### src/rtl/sdram_access_ctrl.sv
// Runtime SDRAM command sequencer: single 32-bit word accesses as
// ACTIVE -> READ/WRITE with auto-precharge, plus periodic AUTO REFRESH.
// Device mode assumed: CAS 2, burst 2, sequential, 16-bit DQ.
module sdram_access_ctrl #(
  parameter int T_RCD            = 2,
  parameter int T_RP             = 2,
  parameter int T_RC             = 7,
  parameter int T_WR             = 2,
  parameter int CAS              = 2,
  parameter int REFRESH_INTERVAL = 780
) (
  input  logic        clk,
  input  logic        reset,
  input  logic        init_fin,
  input  logic        req_valid,
  output logic        req_ready,
  input  logic        req_we,
  input  logic [23:0] req_addr,
  input  logic [31:0] req_wdata,
  input  logic [3:0]  req_wmask,
  output logic        rsp_valid,
  output logic [31:0] rsp_rdata,
  output logic [12:0] DRAM_ADDR,
  output logic [1:0]  DRAM_BA,
  output logic        DRAM_CS_N,
  output logic        DRAM_RAS_N,
  output logic        DRAM_CAS_N,
  output logic        DRAM_WE_N,
  output logic        DRAM_LDQM,
  output logic        DRAM_UDQM,
  output logic [15:0] dq_out,
  output logic        dq_oe,
  input  logic [15:0] dq_in
);

  localparam int RW = $clog2(REFRESH_INTERVAL);
  localparam int TW = $clog2(T_RC + 1);
  localparam int CW = 4;

  localparam logic [RW-1:0] REF_LAST = RW'(REFRESH_INTERVAL - 1);
  localparam logic [TW-1:0] TRC_L    = TW'(T_RC - 1);
  localparam logic [CW-1:0] RCD_L    = CW'(T_RCD - 1);
  localparam logic [CW-1:0] WREC_L   = CW'(T_WR + T_RP);
  localparam logic [CW-1:0] CAS_C0   = CW'(CAS);
  localparam logic [CW-1:0] CAS_C1   = CW'(CAS + 1);
  localparam logic [CW-1:0] CAS_C2   = CW'(CAS + 2);

  localparam logic [3:0] CMD_NOP = 4'b0111;
  localparam logic [3:0] CMD_ACT = 4'b0011;
  localparam logic [3:0] CMD_RD  = 4'b0101;
  localparam logic [3:0] CMD_WR  = 4'b0100;
  localparam logic [3:0] CMD_REF = 4'b0001;

  typedef enum logic [2:0] {
    WAIT_INIT, IDLE, REFRESH, ACTIVATE, RW_CMD, READ_WAIT, WRITE_RECOVER
  } state_t;

  state_t        state;
  logic [3:0]    cmd;
  logic [1:0]    dqm;          // {UDQM, LDQM}
  logic [RW-1:0] ref_cnt;
  logic          ref_pending;
  logic [TW-1:0] trc_cnt;
  logic [CW-1:0] cnt;
  logic          we_q;
  logic [23:0]   addr_q;
  logic [31:0]   wdata_q;
  logic [3:0]    wmask_q;
  logic [15:0]   rd_lo;

  logic trc_done, ref_wrap, issue_ref;

  assign {DRAM_CS_N, DRAM_RAS_N, DRAM_CAS_N, DRAM_WE_N} = cmd;
  assign {DRAM_UDQM, DRAM_LDQM} = dqm;

  assign trc_done  = (trc_cnt == '0);
  assign ref_wrap  = (state != WAIT_INIT) && (ref_cnt == REF_LAST);
  assign issue_ref = (state == IDLE) && trc_done && ref_pending;
  // Refresh always wins over a waiting request, so ready drops while one is pending.
  assign req_ready = (state == IDLE) && !ref_pending && trc_done;

  // Refresh interval timer; starts once init has handed over the pins.
  always_ff @(posedge clk or posedge reset) begin
    if (reset) begin
      ref_cnt     <= '0;
      ref_pending <= 1'b0;
    end else begin
      if (state != WAIT_INIT) ref_cnt <= ref_wrap ? '0 : ref_cnt + 1'b1;
      // A wrap on the same cycle as the REFRESH issue re-arms the request.
      ref_pending <= (ref_pending && !issue_ref) || ref_wrap;
    end
  end

  // Command sequencer with registered pin outputs.
  always_ff @(posedge clk or posedge reset) begin
    if (reset) begin
      state     <= WAIT_INIT;
      cmd       <= CMD_NOP;
      DRAM_ADDR <= '0;
      DRAM_BA   <= '0;
      dqm       <= 2'b11;
      dq_oe     <= 1'b0;
      dq_out    <= '0;
      rsp_valid <= 1'b0;
      rsp_rdata <= '0;
      trc_cnt   <= '0;
      cnt       <= '0;
      we_q      <= 1'b0;
      addr_q    <= '0;
      wdata_q   <= '0;
      wmask_q   <= '0;
      rd_lo     <= '0;
    end else begin
      cmd       <= CMD_NOP;
      rsp_valid <= 1'b0;
      if (!trc_done) trc_cnt <= trc_cnt - 1'b1;
      case (state)
        WAIT_INIT: if (init_fin) state <= IDLE;
        IDLE: begin
          if (issue_ref) begin
            cmd       <= CMD_REF;
            DRAM_ADDR <= 13'h0400;
            trc_cnt   <= TRC_L;
            state     <= REFRESH;
          end else if (req_valid && req_ready) begin
            we_q      <= req_we;
            addr_q    <= req_addr;
            wdata_q   <= req_wdata;
            wmask_q   <= req_wmask;
            cmd       <= CMD_ACT;
            DRAM_ADDR <= req_addr[23:11];
            DRAM_BA   <= req_addr[10:9];
            trc_cnt   <= TRC_L;
            cnt       <= RCD_L;
            state     <= ACTIVATE;
          end
        end
        REFRESH: if (trc_done) state <= IDLE;
        ACTIVATE: begin
          if (cnt == '0) begin
            cmd       <= we_q ? CMD_WR : CMD_RD;
            DRAM_ADDR <= {2'b00, 1'b1, addr_q[8:0], 1'b0};
            if (we_q) begin
              dq_oe  <= 1'b1;
              dq_out <= wdata_q[15:0];
              dqm    <= ~wmask_q[1:0];
            end else begin
              dqm    <= 2'b00;
            end
            state <= RW_CMD;
          end else begin
            cnt <= cnt - 1'b1;
          end
        end
        RW_CMD: begin
          if (we_q) begin
            // Second beat of the burst carries the high halfword.
            dq_out <= wdata_q[31:16];
            dqm    <= ~wmask_q[3:2];
            cnt    <= WREC_L;
            state  <= WRITE_RECOVER;
          end else begin
            cnt   <= CW'(1);
            state <= READ_WAIT;
          end
        end
        READ_WAIT: begin
          // cnt tracks cycles since the READ command.
          cnt <= cnt + 1'b1;
          if (cnt == CAS_C0) begin
            rd_lo <= dq_in;
            dqm   <= 2'b11;
          end
          if (cnt == CAS_C1) begin
            rsp_valid <= 1'b1;
            rsp_rdata <= {dq_in, rd_lo};
          end
          if (cnt == CAS_C2) state <= IDLE;
        end
        WRITE_RECOVER: begin
          dq_oe  <= 1'b0;
          dq_out <= '0;
          dqm    <= 2'b11;
          if (cnt == '0) state <= IDLE;
          else           cnt   <= cnt - 1'b1;
        end
        default: state <= IDLE;
      endcase
    end
  end

endmodule
### config.mk
export PLATFORM = asap7
export DESIGN_NAME = sdram_access_ctrl
export DESIGN_NICKNAME = d
export VERILOG_FILES = /design/src/rtl/sdram_access_ctrl.sv
export SDC_FILE = /design/constraint.sdc
export NUM_CORES = 1
export LEC_CHECK = 0
export BUFFER_PORTS_ARGS = -buffer_cell BUFx2_ASAP7_75t_R
export CAP_MARGIN = 30
export CORE_ASPECT_RATIO = 1.2
export CORE_MARGIN = 2
export CORE_UTILIZATION = 39
export CORNER = TC
export CTS_CLUSTER_DIAMETER = 20
export CTS_CLUSTER_SIZE = 40
export DETAILED_ROUTE_END_ITERATION = 8
export GPL_TIMING_DRIVEN = 0
export PLACE_DENSITY = 0.59
export SLEW_MARGIN = 40
export SYNTH_ARGS = -nofsm -noshare
export SYNTH_HDL_FRONTEND = slang
export SYNTH_SLANG_ARGS = --single-unit
export TNS_END_PERCENT = 10
### constraint.sdc
# times in ps, capacitances in fF
create_clock -name clk -period 1015 [get_ports clk]
set_input_delay 304.5 -clock clk [delete_from_list [all_inputs] [get_ports clk]]
set_output_delay 304.5 -clock clk [all_outputs]
set_load 2 [all_outputs]
==> results of run 1 <==
==> final cells by class <==
| class | instances | area (um2) | area share |
|---|---|---|---|
| inverter | 91 | 4.11 | 0.0306 |
| timing repair buffer | 156 | 12.6 | 0.0938 |
| buffer | 38 | 3.35 | 0.0249 |
| clock inverter | 12 | 1.09 | 0.00813 |
| clock buffer | 20 | 3.95 | 0.0294 |
| sequential | 153 | 58.0 | 0.431 |
| tap | 132 | 3.85 | 0.0286 |
| multi-input combinational | 400 | 40.7 | 0.303 |
| tie | 154 | 6.74 | 0.0501 |
==> critical path, cell delays in order (launching register included) <==
cell         delay (ps)
DFFASRHQNx1          56
BUFx2                31
INVx1                33
AND5x2               49
BUFx2                25
==> worst paths after layout <==
| check | end | slack (ps) | depth (start not counted) |
|---|---|---|---|
| worst max-delay path | req_ready | 431 | 4 |
| worst min-delay path | DRAM_ADDR[10] | 56 | 1 |
| worst max register to register | dq_out[5] | 688 | 7 |
| worst min register to register | DRAM_ADDR[10] | 56 | 1 |
| max in group asynchronous | dq_out[10] | 652 | 5 |
| min in group asynchronous | ref_cnt[8] | 231 | 2 |
==> metrics by stage <==
stage / total power (W) / util / std cells
after floorplan: 0.000676 / - / 836
after global placement: 0.000768 / 0.478 / 1119
after detailed placement: 0.000770 / 0.484 / 1124
after CTS: 0.000931 / 0.503 / 1156
after global routing: 0.000959 / 0.503 / 1156
final: 0.000921 / 0.503 / 1156
==> cell families (layout without fill, tap and decap cells) <==
| family | count (synthesis) | count (layout) | synth area share |
|---|---|---|---|
| buf+inv | 129 | 317 | 0.0699 |
| other cells | 2 | 154 | 0.000823 |
| fa+ha+maj | 1 | 1 | 0.00192 |
| xor+xnor | 7 | 7 | 0.0106 |
| compound gates | 189 | 189 | 0.196 |
| flops | 153 | 153 | 0.546 |
| simple gates | 203 | 203 | 0.175 |
==> cells in the final DEF, fill, tap and decap left out, drive strengths merged <==
cell / instances
AND2: 8
AND4: 7
AOI211: 2
AO32: 1
OA21: 105
OR4: 5
NOR3: 3
OA211: 27
INV: 103
XOR2: 5
DFFASRHQN: 153
AO22: 3
AO221: 1
NOR2: 4
BUF: 214
OAI21: 4
AND5: 4
AND3: 10
XNOR2: 2
OR5: 1
AOI22: 12
TIEHI: 153
AO21: 11
AOI21: 21
OR3: 27
OR2: 29
OAI22: 2
NAND3: 1
TIELO: 1
NAND2: 104
FA: 1
==> metal layers <==
metal	GRT usage	up-vias	routed length, um
M7	0	-	0
M4	0.0312	107	197
M6	0	0	0
M1	-	2749	-
M2	0.141	3979	891
M3	0.138	337	1150
M5	0.0315	2	145
==> flip-flops by register name (all words and copies together), names as in the netlist <==
signal / cells
DRAM_ADDR: 13
DRAM_BA: 2
addr_q: 9
cmd: 3
cnt: 4
dq_oe: 1
dq_out: 16
dqm: 2
rd_lo: 16
ref_cnt: 10
ref_pending: 1
rsp_rdata: 32
rsp_valid: 1
state: 3
trc_cnt: 3
wdata_q: 32
we_q: 1
wmask_q: 4
==> power breakdown <==
part | switching [W] | total, W | internal, W
Combinational | 0.000200 | 0.000402 | 0.000201
Sequential | 0.0000549 | 0.000359 | 0.000304
Clock | 0.0000737 | 0.000160 | 0.0000862
==> flow_metrics.env, run 1 <==
export IMPL_vdd_ir_drop_max_mv=1.81
export IMPL_via_count=7174
export IMPL_drive_gt1_frac=0.398
export IMPL_crit_start="state[0]"
export IMPL_drv_slew=0
export IMPL_insertion_delay_ps=85
export IMPL_cts_setup_buffers=0
export IMPL_min_path_type="flop to flop"
export IMPL_syn_to_final_growth_pct=26.5
export IMPL_numCtsBuffers=17
export IMPL_netlist_area_um2=106
export IMPL_detail_route_antenna_nets=0
export IMPL_ys_ff_latch=153
export IMPL_whs_ps=56.5
export IMPL_die_x_um=19.1
export IMPL_status="complete, no violations"
export IMPL_dieArea_um2=421
export IMPL_pre_cts_ws_ps=500
export IMPL_fmax_ghz=1.71
export IMPL_grt_max_degree=35
export IMPL_drt_iter0_drc=158
export IMPL_rows=66
export IMPL_cts_tree="done"
export IMPL_grt_pass1_vias=6761
export IMPL_timing_final_ws_setup_ps=431
export IMPL_wl_per_cell_um=2.06
export IMPL_arrival_ps=279
export IMPL_track_usage=0.0695
export IMPL_final_setup_skew_ps=5.44
export IMPL_rsz0062_at_grt="false"
export IMPL_drt_vias_per_instance=6.21
export IMPL_synthCells=684
export IMPL_setup_viol_count_final=0
export IMPL_ys_types=38
export IMPL_start_util=0.397
export IMPL_power_density_mw_per_mm2=6850
export IMPL_worstMarginPinSlew_ps=86.2
export IMPL_cts_buffer_depth=2
export IMPL_cts_clk_slew_worst_paths_ps=16
export IMPL_fp_dieH_um=22.1
export IMPL_synthArstFlopShare=1.00
export IMPL_cts_root_buf="BUFx4"
export IMPL_clock_sinks=153
export IMPL_hold_buffers=0
export IMPL_post_dp_cell_area_um2=129
export IMPL_crit_path_end_kind="output port"
export IMPL_synth_top_area_cell="DFFASRHQNx1"
export IMPL_hold_viol=0
export IMPL_dp_hpwl_um=1840
export IMPL_synthTopCellsByArea="DFFASRHQNx1 55%, OA21x2 10%, NAND2x1 8.5%, INVx1 3.7%, OA211x2 3.0%"
export IMPL_ys_seq_area_frac=0.546
export IMPL_ctsHtreeMaxLevel=4
export IMPL_drt_total_wl_um=2390
export IMPL_period_share=0.575
export IMPL_worstHoldStart="DRAM_ADDR[10]"
export IMPL_n_antenna_cell=0
export IMPL_yosysTopAreaCellShare=0.546
export IMPL_grt_ovfl_total=0
export IMPL_reg2reg_from="state[2]"
export IMPL_fillCellCount=1452
export IMPL_drc_errors=0
export IMPL_num_io_pins=153
export IMPL_design_area_um2=134
export IMPL_critPathRequiredTime_ps=711
export IMPL_dr_pass1_iters=4
export IMPL_cp_start_kind="flop"
export IMPL_slew_headroom=0.731
export IMPL_grt_pass1_wl_um=3690
export IMPL_ys_flop_type="DFFASRHQNx1"
export IMPL_yosys_warnings=1
export IMPL_cp_max_fo=7
export IMPL_syn_avg_cell_area_um2=0.155
export IMPL_worst_setup_path_type="flop to output port"
export IMPL_fin_crit_ps=584
export IMPL_core_um2=268
export IMPL_cap_violations=0
export IMPL_cts_resized=0
export IMPL_finalSetupTns_ps=0
export IMPL_p_leak_nw=93.5
export IMPL_synth_common_cells="153 x DFFASRHQNx1, 105 x OA21x2, 103 x NAND2x1, 89 x INVx1, 30 x BUFx2"
export IMPL_numPortBuffers=151
export IMPL_synth_most_common_cell="DFFASRHQNx1"
export IMPL_place_gp_congestion=0.546
export IMPL_fin_nets=1093
No activity file was read; power rests on OpenSTA's default activity.
==> run 2: changes to the inputs <==
Clock period 1015 ps to 543 ps, I/O delays scaled along.
==> flow_metrics.env, run 2 (synthesis results as in run 1) <==
export IMPL_cts_setup_buffers=0
export IMPL_p_sw_frac=0.353
export IMPL_start_util=0.397
export IMPL_fin_nets=1090
export IMPL_syn_to_final_growth_pct=26.0
export IMPL_grt_pass1_vias=6704
export IMPL_drive_gt1_frac=0.397
export IMPL_grt_max_degree=61
export IMPL_num_io_pins=153
export IMPL_cts_clk_slew_worst_paths_ps=16
export IMPL_critPathRequiredTime_ps=380
export IMPL_insertion_delay_ps=86
export IMPL_place_gp_congestion=0.545
export IMPL_path_cells="BUFx2 > INVx1 > AND5x2 > BUFx2"
export IMPL_fillCellCount=1471
export IMPL_worst_setup_path_type="flop to output port"
export IMPL_cts_resized=0
export IMPL_numPortBuffers=151
export IMPL_drc_errors=0
export IMPL_clock_sinks=153
export IMPL_n_antenna_cell=0
export IMPL_layout_commonest_cell="BUFx2"
export IMPL_setup_viol_count_final=0
export IMPL_switching_power_w=0.000609
export IMPL_track_usage=0.0693
export IMPL_vdd_ir_drop_max_mv=3.28
export IMPL_status="complete, no violations"
export IMPL_cts_buffer_depth=2
export IMPL_grt_ovfl_total=0
export IMPL_drt_iter0_drc=166
export IMPL_p_clk_frac=0.177
export IMPL_dp_hpwl_um=1820
export IMPL_grt_pass1_wl_um=3670
export IMPL_crit_path_max_incr_delay_ps=55
export IMPL_dr_pass1_iters=4
export IMPL_period_share=0.809
export IMPL_hold_buffers=0
export IMPL_fmax_ghz=2.28
export IMPL_slowest_stage="DFFASRHQNx1"
export IMPL_worstMarginPinSlew_ps=127
export IMPL_fp_dieH_um=22.1
export IMPL_regArea_um2=58.0
export IMPL_combPwrFrac=0.435
export IMPL_wl_m3_um=1140
export IMPL_dp_cells=1121
export IMPL_crit_path_end_kind="output port"
export IMPL_slew_headroom=0.602
export IMPL_rows=66
export IMPL_dr_wl_m4_um=200
export IMPL_cap_violations=0
export IMPL_min_path_type="flop to flop"
export IMPL_multi_input_area_um2=40.7
export IMPL_p_int_w=0.00112
export IMPL_final_cell_mix="183 x BUFx2, 153 x DFFASRHQNx1, 153 x TIEHIx1"
export IMPL_via_count=7247
export IMPL_p_leak_nw=92.7
export IMPL_die_x_um=19.1
export IMPL_drt_total_wl_um=2400
export IMPL_fin_crit_ps=439
export IMPL_cpMostUsedCell="BUFx2"
export IMPL_detail_route_antenna_nets=0
export IMPL_dieArea_um2=421
export IMPL_stdcell_count=1153
export IMPL_drt_vias_per_instance=6.29
export IMPL_hold_viol=0
export IMPL_drv_slew=0
export IMPL_arrival_ps=277
export IMPL_largestRegisters="rsp_rdata: 32 flops, wdata_q: 32 flops"
export IMPL_wl_per_cell_um=2.08
export IMPL_numCtsBuffers=17
export IMPL_ctsHtreeMaxLevel=4
export IMPL_cp_start_kind="flop"
export IMPL_final_setup_skew_ps=6.25
export IMPL_cts_root_buf="BUFx4"
export IMPL_cts_tree="done"
export IMPL_cp_max_fo=7
export IMPL_core_um2=268
export IMPL_m2_length_um=925
export IMPL_rsz0062_at_grt="false"
export IMPL_seqPwrFrac=0.388
export IMPL_power_w=0.00173
export IMPL_power_density_mw_per_mm2=12900
## run 2: layout make-up
type,count,share of cell area
plain buffers,38,0.0250
clock buffers,24,0.0334
clock inverters,8,0.00523
inverters,91,0.0311
multi-input cells,400,0.304
flip-flops and latches,153,0.433
well taps,132,0.0287
tie cells,154,0.0503
repair buffers,153,0.0887
## run 2: critical path: cells and delay by family, from the launching register on
| kind | cells | cell delay, ps |
|---|---|---|
| buffers and inverters | 3 | 88 |
| AND/OR/NAND/NOR | 1 | 48 |
| flip-flops | 1 | 55 |
## run 2: power groups by stage
stage | clock [W] | combinational [W] | sequential, W
2_1_floorplan | 0 | 0.000594 | 0.000667
3_5_place_dp | 0 | 0.000760 | 0.000678
3_3_place_gp | 0 | 0.000754 | 0.000679
6_report | 0.000305 | 0.000752 | 0.000670
5_1_grt | 0.000320 | 0.000798 | 0.000680
4_1_cts | 0.000310 | 0.000762 | 0.000671
## run 2: layer usage
metal  global-route usage  vias up  part of all wire
M7                      0        -                 0
M1                      -     2743                 -
M2                  0.146     4084              0.39
M6                      0        0                 0
M5                 0.0265        2             0.055
M4                 0.0312       99             0.083
M3                  0.136      319              0.48
## run 2: final timing paths
kind                              start       endpoint  slack [ps]  cells after the start
setup / recovery               state[0]      req_ready         104                      4
hold / removal             DRAM_ADDR[4]   DRAM_ADDR[4]          56                      1
setup reg to reg               state[1]  rsp_rdata[13]         216                      8
hold reg to reg            DRAM_ADDR[4]   DRAM_ADDR[4]          56                      1
max in group asynchronous         reset         dqm[0]         336                      3
min in group asynchronous         reset     ref_cnt[6]          88                      2
## run 2: through the flow
step,hold WS [ps],setup slack [ps],TNS (ps),cell area [um2],utilization
after floorplan,55.2,84.7,0,113,-
after global placement,56.9,-22.6,-108,128,0.478
after detailed placement,57.4,171,0,129,0.481
after CTS,57.0,99.0,0,134,0.501
after global routing,58.1,88.1,0,134,0.501
final,56.3,104,0,134,0.501
==> run 3: changes to the inputs <==
Clock period 543 ps to 410 ps, I/O delays scaled along.
==> flow_metrics.env, run 3 (synthesis results as in run 1) <==
export IMPL_grt_ovfl_total=0
export IMPL_drive_gt1_frac=0.398
export IMPL_start_util=0.397
export IMPL_worst_setup_path_type="flop to output port"
export IMPL_arrival_ps=273
export IMPL_track_usage=0.0692
export IMPL_dr_pass1_iters=5
export IMPL_place_gp_congestion=0.546
export IMPL_die_x_um=19.1
export IMPL_fillCellCount=1477
export IMPL_critPathRequiredTime_ps=287
export IMPL_cts_tree="done"
export IMPL_grt_pass1_vias=6610
export IMPL_ff2ff_setup_slack_ps=83
export IMPL_final_cell_mix="184 x BUFx2, 153 x DFFASRHQNx1, 153 x TIEHIx1"
export IMPL_core_um2=268
export IMPL_largestRegisters="rsp_rdata: 32 flops, wdata_q: 32 flops"
export IMPL_cap_violations=0
export IMPL_insertion_delay_ps=85
export IMPL_clock_sinks=153
export IMPL_n_antenna_cell=0
export IMPL_rsz0062_at_grt="false"
export IMPL_cts_clk_slew_worst_paths_ps=16
export IMPL_rows=66
export IMPL_grt_pass1_wl_um=3660
export IMPL_fp_dieH_um=22.1
export IMPL_status="complete, no violations"
export IMPL_cts_root_buf="BUFx4"
export IMPL_cp_max_fo=5
export IMPL_cts_setup_buffers=0
export IMPL_timing_final_ws_setup_ps=14.2
export IMPL_syn_to_final_growth_pct=26.3
export IMPL_detail_route_antenna_nets=0
export IMPL_finalSetupTns_ps=0
export IMPL_drt_vias_per_instance=6.27
export IMPL_final_setup_skew_ps=5.58
export IMPL_crit_path_end_kind="output port"
export IMPL_post_dp_cell_area_um2=129
export IMPL_fmax_ghz=2.53
export IMPL_min_path_type="input port to asynchronous set/reset pin"
export IMPL_worstMarginPinSlew_ps=87.3
export IMPL_power_density_mw_per_mm2=17000
export IMPL_hold_viol=0
export IMPL_p_leak_nw=93.1
export IMPL_ctsHtreeMaxLevel=4
export IMPL_cts_buffer_depth=2
export IMPL_numCtsBuffers=17
export IMPL_layout_commonest_cell="BUFx2"
export IMPL_dp_cells=1122
export IMPL_via_count=7227
export IMPL_drv_slew=0
export IMPL_dp_hpwl_um=1820
export IMPL_stdcell_count=1153
export IMPL_fin_nets=1091
export IMPL_slew_headroom=0.727
export IMPL_dieArea_um2=421
export IMPL_reg2reg_from="state[1]"
export IMPL_cp_start_kind="flop"
export IMPL_drc_errors=0
export IMPL_finish_utilization=0.501
export IMPL_design_area_um2=134
export IMPL_crit_start="trc_cnt[2]"
export IMPL_drt_iter0_drc=174
export IMPL_grt_max_degree=52
export IMPL_vdd_ir_drop_max_mv=4.57
export IMPL_pre_cts_ws_ps=76.5
export IMPL_worstSetupEndpoint="req_ready"
export IMPL_ff2ff_path_depth=8
export IMPL_num_io_pins=153
export IMPL_regToRegEndpoint="rsp_rdata[27]"
export IMPL_period_share=0.965
export IMPL_drt_total_wl_um=2390
export IMPL_fin_crit_ps=396
export IMPL_wl_per_cell_um=2.07
export IMPL_setup_viol_count_final=0
export IMPL_numPortBuffers=151
run 3: cell count changes in the layout (fill, tap and decap cells not counted), sizes merged:
cell | before | now
INV | 99 | 96
BUF | 215 | 218
run 3: metal layers:
metal	wire [um]	global-route usage	part of all wire	up-vias
M1	-	-	-	2744
M2	882	0.145	0.37	4015
M3	1150	0.135	0.48	353
M4	219	0.0321	0.092	113
M5	131	0.0272	0.055	2
M6	0	0	0	0
M7	0	0	0	-
run 3: how the worst min path moves through the flow:
stage / depth (start not counted) / slack [ps] / endpoint
after global placement: 1 / 57 / DRAM_ADDR[10]
after floorplan: 1 / 55 / DRAM_ADDR[10]
after CTS: 2 / 43 / rsp_rdata[26]
final: 2 / 45 / rsp_rdata[23]
after detailed placement: 1 / 57 / DRAM_ADDR[3]
after global routing: 2 / 39 / rsp_rdata[26]
run 3: what timing repair did:
item	4_1_cts	5_1_grt
hold buffers	0	0
endpoints found under the setup margin	0	1
resized for setup	0	1
run 3: cell type report:
type                       instances  area (um2)  share of cell area
clock buffer                      26        4.69              0.0350
tap                              132        3.85              0.0287
buffer                            38        3.35              0.0250
inverter                          91        4.18              0.0312
multi-input combinational        400        40.7               0.304
timing repair buffer             154        12.2              0.0910
clock inverter                     5       0.394             0.00293
sequential                       153        58.0               0.432
tie                              154        6.74              0.0502
run 3: power breakdown:
group | switching [W] | internal (W) | leakage (nW)
registers | 0.000135 | 0.000753 | 27.9
clock network | 0.000166 | 0.000235 | 7.24
logic | 0.000499 | 0.000498 | 58.0
total | 0.000800 | 0.00149 | 93.1
run 3: per-stage QoR:
stage               hold slack, ps  power (W)
finish                        45.4    0.00229
detailed placement            57.4    0.00191
CTS                           43.2    0.00231
global route                  38.6    0.00238
floorplan                     55.2    0.00167
global placement              56.9    0.00190
run 3: worst max-delay path, cell delays in order (launching register included):
cell         delay [ps]
DFFASRHQNx1          73
AND3x1               41
AND5x2               47
BUFx2                26
